**src/rtl/matmul_pkg.sv**
```systemverilog
// Shared types and helpers for the matmul result writer: dimension derivation,
// drain state encoding and element index/address arithmetic.
package matmul_pkg;

    localparam int DIM_W = 2;

    typedef enum logic [2:0] {
        IDLE,
        RD_REQ,
        RD_WAIT,
        WRITE,
        DONE
    } state_e;

    function automatic int max_dim(input int data_w, input int bus_w);
        return bus_w / data_w;
    endfunction

    // Flat C/flags storage is column-major: (r,c) lives at c*dim + r.
    function automatic int elem_index(input int r, input int c, input int dim);
        return c * dim + r;
    endfunction

    // Scratchpad layout is row-major relative to the base address.
    function automatic int elem_offset(input int r, input int c, input int dim);
        return r * dim + c;
    endfunction

endpackage

```
**src/rtl/sat_add_module.sv**
```systemverilog
// Combinational signed saturating adder: clamps to the most positive/negative
// value when both operands share a sign the raw sum does not.
module sat_add_module
    import matmul_pkg::*;
#(
    parameter int BUS_WIDTH = 16
) (
    input  logic [BUS_WIDTH-1:0] a_i,
    input  logic [BUS_WIDTH-1:0] b_i,
    output logic [BUS_WIDTH-1:0] sum_o,
    output logic                 overflow_o
);

    logic [BUS_WIDTH-1:0] raw;

    always_comb begin
        raw        = a_i + b_i;
        overflow_o = (a_i[BUS_WIDTH-1] == b_i[BUS_WIDTH-1]) &&
                     (raw[BUS_WIDTH-1] != a_i[BUS_WIDTH-1]);
        if (!overflow_o) begin
            sum_o = raw;
        end else if (a_i[BUS_WIDTH-1]) begin
            sum_o = {1'b1, {(BUS_WIDTH-1){1'b0}}};
        end else begin
            sum_o = {1'b0, {(BUS_WIDTH-1){1'b1}}};
        end
    end

endmodule

```
**src/rtl/matmul_result_writer.sv**
```systemverilog
// Drains the systolic multiplier's C matrix and overflow flags into the result
// scratchpad, optionally accumulating onto existing contents with saturation.
module matmul_result_writer
    import matmul_pkg::*;
#(
    parameter  int DATA_WIDTH = 8,
    parameter  int BUS_WIDTH  = 16,
    parameter  int ADDR_WIDTH = 5,
    localparam int MAX_DIM    = max_dim(DATA_WIDTH, BUS_WIDTH)
) (
    input  logic                                   clk_i,
    input  logic                                   rst_i,
    input  logic                                   finish_mul_i,
    input  logic [MAX_DIM*MAX_DIM*BUS_WIDTH-1:0]   c_matrix_i,
    input  logic [MAX_DIM*MAX_DIM-1:0]             flags_i,
    input  logic [1:0]                             n_dim_i,
    input  logic [1:0]                             m_dim_i,
    input  logic                                   acc_mode_i,
    input  logic [ADDR_WIDTH-1:0]                  sp_base_i,
    output logic                                   wr_en_o,
    output logic [ADDR_WIDTH-1:0]                  wr_addr_o,
    output logic [BUS_WIDTH-1:0]                   wr_data_o,
    input  logic                                   wr_ready_i,
    output logic                                   rd_en_o,
    output logic [ADDR_WIDTH-1:0]                  rd_addr_o,
    input  logic [BUS_WIDTH-1:0]                   rd_data_i,
    input  logic                                   rd_valid_i,
    output logic [MAX_DIM*MAX_DIM-1:0]             flags_o,
    output logic                                   finish_write_o
);

    localparam int NEL = MAX_DIM * MAX_DIM;

    state_e                   state_q;
    logic [NEL*BUS_WIDTH-1:0] c_q;
    logic [DIM_W-1:0]         n_q;
    logic [DIM_W-1:0]         m_q;
    logic [DIM_W-1:0]         row_q;
    logic [DIM_W-1:0]         col_q;
    logic                     acc_q;
    logic [ADDR_WIDTH-1:0]    base_q;

    logic [DIM_W-1:0]         row_d;
    logic [DIM_W-1:0]         col_d;
    logic                     last_elem;
    logic [BUS_WIDTH-1:0]     c_cur;
    logic [BUS_WIDTH-1:0]     c_next;
    logic [ADDR_WIDTH-1:0]    addr_next;
    logic [BUS_WIDTH-1:0]     sum;
    logic                     ovf;
    logic [NEL-1:0]           flags_d;

    sat_add_module #(
        .BUS_WIDTH (BUS_WIDTH)
    ) u_sat_add (
        .a_i        (rd_data_i),
        .b_i        (c_cur),
        .sum_o      (sum),
        .overflow_o (ovf)
    );

    always_comb begin
        last_elem = (row_q == n_q) && (col_q == m_q);
        if (col_q == m_q) begin
            col_d = '0;
            row_d = row_q + DIM_W'(1);
        end else begin
            col_d = col_q + DIM_W'(1);
            row_d = row_q;
        end
        c_cur     = c_q[elem_index(int'(row_q), int'(col_q), MAX_DIM)*BUS_WIDTH +: BUS_WIDTH];
        c_next    = c_q[elem_index(int'(row_d), int'(col_d), MAX_DIM)*BUS_WIDTH +: BUS_WIDTH];
        addr_next = ADDR_WIDTH'(int'(base_q) + elem_offset(int'(row_d), int'(col_d), MAX_DIM));
        flags_d   = flags_o | (NEL'(ovf) << elem_index(int'(row_q), int'(col_q), MAX_DIM));
    end

    always_ff @(posedge clk_i or posedge rst_i) begin
        if (rst_i) begin
            state_q        <= IDLE;
            c_q            <= '0;
            n_q            <= '0;
            m_q            <= '0;
            row_q          <= '0;
            col_q          <= '0;
            acc_q          <= 1'b0;
            base_q         <= '0;
            wr_en_o        <= 1'b0;
            wr_addr_o      <= '0;
            wr_data_o      <= '0;
            rd_en_o        <= 1'b0;
            rd_addr_o      <= '0;
            flags_o        <= '0;
            finish_write_o <= 1'b0;
        end else begin
            case (state_q)
                IDLE: begin
                    if (finish_mul_i) begin
                        c_q     <= c_matrix_i;
                        n_q     <= n_dim_i;
                        m_q     <= m_dim_i;
                        acc_q   <= acc_mode_i;
                        base_q  <= sp_base_i;
                        flags_o <= flags_i;
                        row_q   <= '0;
                        col_q   <= '0;
                        // Element (0,0) sits at the base address and flat index 0.
                        if (acc_mode_i) begin
                            rd_en_o   <= 1'b1;
                            rd_addr_o <= sp_base_i;
                            state_q   <= RD_REQ;
                        end else begin
                            wr_en_o   <= 1'b1;
                            wr_addr_o <= sp_base_i;
                            wr_data_o <= c_matrix_i[BUS_WIDTH-1:0];
                            state_q   <= WRITE;
                        end
                    end
                end
                RD_REQ: begin
                    rd_en_o <= 1'b0;
                    state_q <= RD_WAIT;
                end
                RD_WAIT: begin
                    if (rd_valid_i) begin
                        wr_en_o   <= 1'b1;
                        wr_addr_o <= rd_addr_o;
                        wr_data_o <= sum;
                        flags_o   <= flags_d;
                        state_q   <= WRITE;
                    end
                end
                WRITE: begin
                    if (wr_ready_i) begin
                        if (last_elem) begin
                            wr_en_o        <= 1'b0;
                            finish_write_o <= 1'b1;
                            state_q        <= DONE;
                        end else begin
                            row_q <= row_d;
                            col_q <= col_d;
                            if (acc_q) begin
                                wr_en_o   <= 1'b0;
                                rd_en_o   <= 1'b1;
                                rd_addr_o <= addr_next;
                                state_q   <= RD_REQ;
                            end else begin
                                wr_addr_o <= addr_next;
                                wr_data_o <= c_next;
                            end
                        end
                    end
                end
                DONE: begin
                    if (!finish_mul_i) begin
                        finish_write_o <= 1'b0;
                        state_q        <= IDLE;
                    end
                end
                default: state_q <= IDLE;
            endcase
        end
    end

endmodule

```
**config.mk**
```make
export PLATFORM = asap7
export DESIGN_NAME = matmul_result_writer
export DESIGN_NICKNAME = d
export VERILOG_FILES = /design/src/rtl/matmul_pkg.sv /design/src/rtl/sat_add_module.sv /design/src/rtl/matmul_result_writer.sv
export SDC_FILE = /design/constraint.sdc
export NUM_CORES = 1
export LEC_CHECK = 0
export BUFFER_PORTS_ARGS = -buffer_cell BUFx4_ASAP7_75t_R
export CAP_MARGIN = 25
export CORE_MARGIN = 0.75
export CORE_UTILIZATION = 40
export CORNER = WC
export DETAILED_ROUTE_END_ITERATION = 6
export MAX_ROUTING_LAYER = M5
export PLACE_DENSITY = 0.67
export SLEW_MARGIN = 15
export SYNTH_ARGS = -nofsm -noshare
export SYNTH_HDL_FRONTEND = slang
export SYNTH_SLANG_ARGS = --single-unit
export TNS_END_PERCENT = 5
```
**constraint.sdc**
```tcl
# times in ps, capacitances in fF
create_clock -name clk_i -period 2330 [get_ports clk_i]
set_clock_uncertainty 15 [all_clocks]
set_input_delay 116.5 -clock clk_i [delete_from_list [all_inputs] [get_ports clk_i]]
set_output_delay 116.5 -clock clk_i [all_outputs]
set_load 2 [all_outputs]
```
Yosys cells after proc, flatten, opt, wreduce, memory -nomap -nowiden

Index checks and enable logic that the tools add are counted.

Register bits: 114
Output and inout bits: 33

Eq/ne operators: 19
Bitwise gates (word level): 1
Muxes and demuxes: 59
Shift-type cells: 3
$add $sub $neg: 7
Reductions and logical operators: 17

Operators by type and width:

| operator           | count |
|---|---|
| $mux 16            | 8 |
| $shiftx 64x32->16  | 1 |
| $shiftx 64x9->16   | 1 |
| $mux 5             | 11 |
| $pmux 16 s3        | 1 |
| $ne 2x2->1 const B | 10 |
| $mux 3             | 6 |
| $reduce_and 6->1   | 3 |
| $add 16x16->16     | 1 |
| $mux 2             | 8 |
| $pmux 3 s5         | 1 |
| $pmux 5 s3         | 1 |
| $mux 1             | 14 |
| $add 3x2->4        | 3 |
| $pmux 5 s2         | 1 |
| $mux 4             | 2 |
| $pmux 2 s2         | 2 |
| $pmux 4 s2         | 1 |
| $reduce_and 4->1   | 2 |
| $reduce_and 7->1   | 1 |
| $eq 3x2->1 const B | 2 |
| $pmux 1 s3         | 2 |
| $reduce_bool 2->1  | 3 |
| $reduce_bool 3->1  | 2 |
| 16 further kinds   | 19 |

Depth between registers and ports, before layout

Gate-level depths: netlist of the first run.

Word-level depth: 9
Depth in mapped cells: 17
Gate-level depth less buffers: 14

Cells and area by module

From an unflattened synthesis of the first run, not the netlist that was laid out.

Cell total of the unflattened synthesis: 932
Area total of the unflattened synthesis: 126.423 µm²

By module, submodules not included:

| module               | times used | cells each | area each (µm²) | seq. area each (µm²) |
|---|---|---|---|---|
| matmul_result_writer | 1          | 811        | 111.377         | 43.215 |
| sat_add_module       | 1          | 121        | 15.047          | 0.000 |

Worst setup path before layout of the first run

Ideal clock, no wire load.

Kind: register to register
From: register row_q[0]
To: register wr_addr_o[3]
Setup slack: 1,382.3 ps
Library setup time: 34.1 ps
Data arrival time: 898.6 ps
Data required time: 2,280.9 ps
Cell stages (with the launch flop): 17
Cells stage by stage: DFFASRHQNx1 > BUFx3 > BUFx2 > BUFx2 > XNOR2x2 > INVx1 > BUFx2 > FAx1 > OR3x1 > BUFx2 > FAx1 > FAx1 > NAND2x1 > OA211x2 > AO21x1 > OR2x2 > OA21x2

Cells in the longest elaborated chain, start to end: 8

RTL lines:

| element                  | line                        | source |
|---|---|---|
| start: declaration       | matmul_result_writer.sv:38  | `logic [DIM_W-1:0] row_q;` |
| start signal: assignment | matmul_result_writer.sv:139 | `row_q <= row_d;` |
| $add 2x1->2              | matmul_result_writer.sv:66  | `row_d = row_q + DIM_W'(1);` |
| $mux 2                   | matmul_result_writer.sv:64  | `if (col_q == m_q) begin` |
| $add 3x2->4              | matmul_pkg.sv:26            | `return r * dim + c;` |
| $add 5x4->5              | matmul_result_writer.sv:73  | `addr_next = ADDR_WIDTH'(int'(base_q) + elem_offset(int'(row_d), int'(col_d), MAX_DIM));` |
| $mux 5                   | matmul_result_writer.sv:141 | `if (acc_q) begin` |
| $mux 5                   | matmul_result_writer.sv:134 | `if (last_elem) begin` |
| $mux 5                   | matmul_result_writer.sv:133 | `if (wr_ready_i) begin` |
| $pmux 5 s3               | matmul_result_writer.sv:95  | `case (state_q)` |
| end signal: assignment   | matmul_result_writer.sv:113 | `wr_addr_o <= sp_base_i;` |
| end signal: assignment   | matmul_result_writer.sv:126 | `wr_addr_o <= rd_addr_o;` |
| end signal: assignment   | matmul_result_writer.sv:147 | `wr_addr_o <= addr_next;` |
| end: declaration         | matmul_result_writer.sv:21  | `output logic [ADDR_WIDTH-1:0] wr_addr_o,` |

Several ways; a longest one is shown, not always the timed one. The select of a mux whose other input is x is not followed.
A chain may end at the register's enable or synchronous reset.

Worst setup path in the final report of the first run

From: register col_q[0]
To: register wr_addr_o[3]

Cells in the longest elaborated chain, start to end: 8

RTL lines:

| element                                   | line                                                                               | source |
|---|---|---|
| start: declaration                        | matmul_result_writer.sv:39                                                         | `logic [DIM_W-1:0] col_q;` |
| start signal: assignment                  | matmul_result_writer.sv:140                                                        | `col_q <= col_d;` |
| $add 2x1->2 or $eq 2x2->1 (tied branches) | matmul_result_writer.sv:68, matmul_result_writer.sv:63, matmul_result_writer.sv:64 |  |
| $mux 2                                    | matmul_result_writer.sv:64                                                         |  |
| $add 3x2->4                               | matmul_pkg.sv:26                                                                   |  |
| $add 5x4->5                               | matmul_result_writer.sv:73                                                         |  |
| $mux 5                                    | matmul_result_writer.sv:141                                                        |  |
| $mux 5                                    | matmul_result_writer.sv:134                                                        |  |
| $mux 5                                    | matmul_result_writer.sv:133                                                        |  |
| $pmux 5 s3                                | matmul_result_writer.sv:95                                                         |  |

Several ways; a longest one is shown, not always the timed one. The select of a mux whose other input is x is not followed.

==> impl_metrics.toml, run 1 <==
[final_layout]
final_area_um2 = 140.9
final_layout_size_suffix_gt1_share_pct = 38.27
layout_common_cells = "BUFx4, AO21x1, DFFASRHQNx1, TIEHIx1, INVx1"
final_util_pct = 48.25
nets = 1203
antenna-diode-count = 0
syn2layout_area_growth_pct = 19.14
final_common_cell = "BUFx4"

[clock_tree]
worstSkewPairLatency_ps = 126
postCtsSetupRepairBufs = 0
cts_hold_repair.buffers = 0
cts_buffers = 17
cts_tree = "built"
clock_path_buffers = 2
root_buffer = "BUFx4"
cts.clk_slew.worst_paths_ps = 21
htreeDepth = 4
clkSinkCount = 114
cts-resized-gates = 0

[setup_path]
startpoint_type = "flop"
required_ps = 2405
end_kind = "flop"
worstSetupPathType = "flop to flop"
worstPathMaxFanout = 15
r2r_cells = 13
critPathArrivalTime_ps = 1131

[die]
dieArea_um2 = 349.5
start_util_pct = 40.50
die_w_um = 18.70
row_count = 63
io_pins = 132
die_y_um = 18.70
core_region_area_um2 = 292.1

[synthesis]
yosysUniqueCellTypes = 43
synth_seq_cells = 114
ys_warn_count = 1
synthCells = 890
syn_area_um2 = 118.3
synth_flop_cell = "DFFASRHQNx1"
ys_seq_area_share_pct = 36.53
ys_async_sr_fraction_pct = 100.0
avgSynthCellArea_um2 = 0.1329

[route]
vias = 9092
wl_um = 2809
dr.pass1.iters = 4
postRouteAntennaNets = 0
drc_errors = 0
vias_per_cell = 7.338
avgRoutedWirePerCell_um = 2.267
drtIter0Drc = 287

[placement]
dp_slack_ps = 1279
placed_cell_area_um2 = 136.0
routabilityCongestion = 0.6363
port_buffers = 131
dpl.hpwl_um = 2082

[outcome]
status = "finished clean"

[job]
max-cap-violations = 0

[min_path]
hp-class = "input pin to flop"
hold_depth = 3

[timing]
min_period_ps = 1056
maxSlewViolCount = 0
worst_pin_slew_ps = 238.8
clock.fmax_ghz = 0.9466
postLayoutSetupSlackWorst_ps = 1274
hold_viol_final = 0
setup_viol = 0
fin_setup_tns_ps = 0
finalCritPeriodShare_pct = 45.34
slew_headroom_pct = 25.36
rsz0062_at_grt = "no"

[global_route]
grt_pass1_wl_um = 4285
grt_max_degree = 75
overflow = 0
grt_use_total_pct = 12.91
grt_pass1_vias = 8020
==> cells by family (layout without fill, tap and decap cells) <==
group / Yosys count / in the layout / synth area share (%)
adder cells (fa/ha/maj): 12 / 12 / 1.578
AND/OR/NAND/NOR: 203 / 203 / 15.75
AO/OA/AOI/OAI: 359 / 359 / 33.05
other: 1 / 114 / 0.03698
XOR/XNOR: 36 / 36 / 4.943
flip-flops: 114 / 114 / 36.53
buffers and inverters: 165 / 275 / 8.110
==> worst max-delay path: stages, from the launching register on <==
cell and delay [ps]:
DFFASRHQNx1 131, XNOR2x2 80, NAND2x1 39, XNOR2x2 95, INVx1 115, FAx1 146, OR3x1 74, FAx1 49
FAx1 121, NAND2x1 30, OA211x2 43, AO21x1 24, OR2x2 28, OA21x2 32
==> stage by stage <==
step | cells | hold WS [ps]
2_1_floorplan | 1003 | 65.30
3_3_place_gp | 1207 | 69.08
3_5_place_dp | 1207 | 69.46
4_1_cts | 1239 | 15.68
5_1_grt | 1239 | 12.67
6_report | 1239 | 19.52
==> worst paths after layout <==
kind / slack [ps] / from / end
max: 1274 / col_q[0] / wr_addr_o[3]
min: 20 / c_matrix_i[35] / c_q[35]
max reg2reg: 1274 / col_q[0] / wr_addr_o[3]
min reg2reg: 68 / wr_data_o[10] / wr_data_o[10]
max in group asynchronous: 2053 / rst_i / wr_data_o[14]
min in group asynchronous: 32 / rst_i / c_q[16]
==> area by class of cell <==
class,instances,area [µm²]
clock inverter,8,0.6124
inverter,104,4.593
tap,126,3.674
multi-input combinational,610,65.44
tie,114,4.986
clock buffer,24,4.316
timing repair buffer,139,14.10
fill,1607,151.2
sequential,114,43.22
==> per-layer routing <==
metal  wire (µm)  track usage (%)  up-vias
M7             0                -        -
M6             0                -        0
M5            77            2.367        0
M4           262            2.051       86
M3          1271            18.34      576
M2          1197            25.94     5055
M1             -                -     3375
==> synth_stat cells (2+ instances only) <==
master	number	area share [%]
XOR2x2	13	1.8
AND3x1	12	0.89
OA211x2	67	6.6
AOI21x1	12	1.2
BUFx6f	5	0.62
BUFx2	52	3.2
AND2x4	2	0.25
BUFx3	3	0.22
OA31x2	4	0.74
AO21x1	114	8.4
AO21x2	4	0.35
OA21x2	98	8.5
NAND2x1	100	7.4
NOR3x1	2	0.27
DFFASRHQNx1	114	37
OA22x2	10	1.2
FAx1	4	0.69
AND2x2	18	1.3
AND4x1	6	0.52
MAJx2	8	0.89
AO32x1	6	0.59
OR2x2	8	0.59
AOI22x1	18	2.2
OR3x1	18	1.3
AO22x1	5	0.55
NOR2x1	25	1.8
OAI21x1	6	0.59
XNOR2x1	4	0.59
INVx1	104	3.8
AO221x1	4	0.49
OAI22x1	4	0.49
XNOR2x2	18	2.4
OR4x1	6	0.52
AOI211x1	4	0.59
NAND3x1	4	0.54
==> flip-flops by register name, indices dropped and copies added, names as in the netlist <==
name and count:
rd_en_o 1, c_q 64, wr_data_o 16, row_q 2
rd_addr_o 5, m_q 2, wr_addr_o 5, col_q 2
wr_en_o 1, acc_q 1, finish_write_o 1, state_q 3
n_q 2, flags_o 4, base_q 5
Power of run 1 is not shown: default switching activity piles up to over one toggle a cycle in this logic, so the estimate is an artifact.
==> run 2: changes to the inputs <==
clock period = 990 ps   (was 2330 ps; I/O delays follow)
==> run 2 against run 1 <==
Compared with the run above:
- wire length is 2.5% higher
- core utilization is 4.5 points higher
- non-clock buffer count is 168 higher
- count of clock-buffer cells in the layout is 2 higher
- via count is 7.0% higher
==> impl_metrics.toml, run 2 (synthesis results as in run 1) <==
[setup_path]
reg2reg_to = "wr_addr_o[3]"
end_kind = "flop"
startpoint_type = "flop"
worstPathMaxFanout = 15
worstReg2RegStart = "col_q[0]"
worstSetupPathType = "flop to flop"
regToRegSetupSlack_ps = 47
required_ps = 1066
critPathArrivalTime_ps = 1019
r2r_cells = 13

[clock_tree]
cts_buffers = 17
postCtsSetupRepairBufs = 0
cts_tree = "built"
worstSkewPairLatency_ps = 124
htreeDepth = 4
cts_hold_repair.buffers = 163
cts-resized-gates = 0
clkSinkCount = 114
clock_path_buffers = 2
cts.clk_slew.worst_paths_ps = 21
root_buffer = "BUFx4"

[final_layout]
nets = 1371
top_regs = "c_q (64), wr_data_o (16)"
top_register = "c_q"
num-fill-cells = 1529
antenna-diode-count = 0
syn2layout_area_growth_pct = 30.21
final_layout_size_suffix_gt1_share_pct = 46.33
largest_reg_flops = 64
multi_input_area_um2 = 65.44
final_common_cell = "BUFx2"
layout_common_cells = "BUFx2, BUFx4, AO21x1, DFFASRHQNx1, TIEHIx1"
instances_no_fill = 1406
final-seq-area_um2 = 43.22

[route]
dr.pass1.iters = 4
wl_um = 2878
avgRoutedWirePerCell_um = 2.047
drc_errors = 0
vias = 9731
drtIter0Drc = 194
postRouteAntennaNets = 0
vias_per_cell = 6.921

[placement]
dpl.hpwl_um = 2060
dpl.cell_count = 1209
routabilityCongestion = 0.6081
port_buffers = 131

[die]
die_y_um = 18.70
io_pins = 132
start_util_pct = 40.50
dieArea_um2 = 349.5
die_w_um = 18.70
core_region_area_um2 = 292.1
row_count = 63

[timing]
slew_headroom_pct = 20.93
clock.fmax_ghz = 1.060
maxSlewViolCount = 0
min_period_ps = 943.1
hold_viol_final = 0
setup_viol = 0
finalCritPeriodShare_pct = 95.26
whs_ps = 3.989
worst_pin_slew_ps = 253.0
rsz0062_at_grt = "no"
fin_setup_tns_ps = 0

[min_path]
hp-class = "input pin to flop"
min-delay-start = "c_matrix_i[35]"
hold_end = "c_q[35]"
hold_depth = 5

[global_route]
grt_use_total_pct = 13.21
overflow = 0
grt_pass1_vias = 8784
grt_max_degree = 72
grt_pass1_wl_um = 4479

[outcome]
status = "finished clean"

[job]
max-cap-violations = 0
==> run 2: worst max path at each step <==
stage,startpoint,slack [ps],cells after the start,endpoint
global placement,col_q[1],73,13,wr_addr_o[3]
CTS,col_q[0],51,13,wr_addr_o[3]
finish,col_q[0],47,13,wr_addr_o[3]
floorplan,row_q[0],42,16,wr_addr_o[3]
detailed placement,col_q[0],58,13,wr_addr_o[3]
global route,col_q[0],11,13,wr_addr_o[3]
==> run 2: critical path, stage by stage (launching register included) <==
cell and delay, ps:
DFFASRHQNx1 132, XNOR2x2 81, NAND2x1 37, XNOR2x2 96
INVx1 48, FAx1 106, OR3x1 73, FAx1 48
FAx1 116, NAND2x1 30, OA211x2 43, AO21x1 24
OR2x2 28, OA21x2 31
==> run 2: per-stage QoR <==
step / util, % / instance area, µm² / setup WS, ps
final: 52.73 / 154.0 / 46.94
after global routing: 52.73 / 154.0 / 11.35
after CTS: 52.51 / 153.4 / 50.89
after floorplan: - / 123.2 / 42.30
after detailed placement: 46.62 / 136.2 / 58.19
after global placement: 46.62 / 136.2 / 72.91
==> run 2: cell type report <==
type                    instances  share of cell area, %
well taps                     126                  2.385
repair buffers                307                  17.40
inverters                     104                  2.982
flip-flops and latches        114                  28.06
clock inverters                 5                 0.2840
tie cells                     114                  3.237
clock buffers                  26                  3.171
multi-input cells             610                  42.48
==> run 2: per-layer routing <==
| layer | GRT usage (%) | share of wire (%) | vias to the layer above | wire (µm) |
|---|---|---|---|---|
| M1 | - | - | 3709 | - |
| M2 | 26.22 | 42 | 5337 | 1208 |
| M3 | 19.06 | 45 | 597 | 1304 |
| M4 | 2.074 | 9.8 | 88 | 281 |
| M5 | 2.402 | 2.9 | 0 | 84 |
| M6 | - | 0 | 0 | 0 |
| M7 | - | 0 | - | 0 |
Power of run 2 is left out for the same reason.
==> run 3: changes to the inputs <==
CORE_MARGIN = 0.5   (was 0.75)
==> run 3 against run 2 <==
Compared with the run above:
- worst hold slack improved by 3.5 ps
- global-route usage increased by 0.58 points
- wire length down 1.8%
- first-iteration DRC count increased by 49%
- sequential share of layout area rose by 0.12 points
- fmax down 0.19%
- flip-flop and latch count unchanged
- non-clock buffer count is 1 lower
- count of clock-buffer cells in the layout is the same
- die area is 5.3% lower
- core utilization is 0.059 points lower
- cell count stayed put
- critical path type unchanged
- critical endpoint unchanged
- largest cell class unchanged
- highest routed layer unchanged
==> impl_metrics.toml, run 3 (synthesis results as in run 1) <==
[setup_path]
startpoint_type = "flop"
reg2reg_to = "wr_addr_o[3]"
worstSetupPathType = "flop to flop"
end_kind = "flop"
required_ps = 1064
startpoint = "col_q[0]"
r2r_cells = 13
regToRegSetupSlack_ps = 45
critPathArrivalTime_ps = 1019
worstReg2RegStart = "col_q[0]"
worstPathMaxFanout = 16

[die]
die_y_um = 18.20
row_count = 63
die_w_um = 18.20
dieArea_um2 = 331.1
io_pins = 132
start_util_pct = 40.62
core_region_area_um2 = 291.2

[timing]
setup_viol = 0
hold_viol_final = 0
fin_setup_tns_ps = 0
worst_pin_slew_ps = 235.1
clock.fmax_ghz = 1.058
maxSlewViolCount = 0
slew_headroom_pct = 26.52
rsz0062_at_grt = "no"
min_period_ps = 944.9
finalCritPeriodShare_pct = 95.44

[final_layout]
syn2layout_area_growth_pct = 29.66
final-seq-area_um2 = 43.22
multi_input_area_um2 = 65.44
final_common_cell = "BUFx2"
layout_common_cells = "BUFx2, BUFx4, AO21x1, DFFASRHQNx1, TIEHIx1"
top_regs = "c_q (64), wr_data_o (16)"
num-fill-cells = 1557
largest_reg_flops = 64
final_area_um2 = 153.4
top_register = "c_q"
final_layout_size_suffix_gt1_share_pct = 46.33
nets = 1370
antenna-diode-count = 0

[global_route]
grt_pass1_wl_um = 4407
grt_max_degree = 72
overflow = 0
grt_pass1_vias = 8676
grt_use_total_pct = 13.78

[route]
drtIter0Drc = 290
vias_per_cell = 6.854
postRouteAntennaNets = 0
dr.pass1.iters = 4
vias = 9637
wl_um = 2826
avgRoutedWirePerCell_um = 2.010
drc_errors = 0

[clock_tree]
cts_hold_repair.buffers = 163
cts.clk_slew.worst_paths_ps = 21
worstSkewPairLatency_ps = 124
clkSinkCount = 114
postCtsSetupRepairBufs = 0
htreeDepth = 4
cts_tree = "built"
clock_path_buffers = 2
cts_buffers = 17
cts-resized-gates = 0
root_buffer = "BUFx4"

[min_path]
hp-class = "input pin to flop"
min-delay-start = "rd_data_i[5]"
hold_end = "wr_data_o[5]"
hold_depth = 5

[job]
max-cap-violations = 0

[placement]
routabilityCongestion = 0.6394
dpl.hpwl_um = 2019
placed_cell_area_um2 = 136.3
port_buffers = 131

[outcome]
status = "finished clean"
==> run 3: cell types whose count changed in the layout (fill, tap and decap cells not counted), sizes merged <==
cell,delta
INV,+1
BUF,-1
==> run 3: worst max-delay path by stage <==
| stage | depth (start not counted) | slack [ps] | endpoint |
|---|---|---|---|
| after global placement | 13 | 72 | wr_addr_o[3] |
| after CTS | 13 | 47 | wr_addr_o[3] |
| after floorplan | 16 | 42 | wr_addr_o[3] |
| final | 13 | 45 | wr_addr_o[3] |
| after global routing | 13 | 8 | wr_addr_o[3] |
| after detailed placement | 13 | 50 | wr_addr_o[3] |
==> run 3: final cells by class <==
type / instances / area share (%)
clock buffer: 26 / 3.014
inverter: 104 / 2.995
tap: 126 / 2.396
clock inverter: 6 / 0.3327
multi-input combinational: 610 / 42.67
timing repair buffer: 306 / 17.17
tie: 114 / 3.251
sequential: 114 / 28.18
==> run 3: critical path: stages (launching register included) <==
cell         delay [ps]
DFFASRHQNx1         132
XNOR2x2              81
NAND2x1              37
XNOR2x2              96
INVx1                47
FAx1                106
OR3x1                73
FAx1                 48
FAx1                118
NAND2x1              31
OA211x2              43
AO21x1               24
OR2x2                28
OA21x2               32
==> run 3: layer usage <==
metal	wire (µm)	part of all wire (%)	track usage (%)
M4	240	8.5	1.886
M2	1195	42	27.31
M5	69	2.4	2.429
M7	0	0	-
M3	1320	47	20.34
M6	0	0	-
==> run 3: metrics by stage <==
stage	utilization [%]	std cells	hold WS (ps)	setup slack (ps)
after floorplan	-	1003	41.51	42.30
after global placement	46.80	1210	69.89	72.10
after detailed placement	46.80	1210	69.57	49.59
after CTS	52.65	1405	0.7199	46.55
after global routing	52.67	1406	0.09701	8.438
final	52.67	1406	7.467	45.14
Power of run 3 is left out for the same reason.
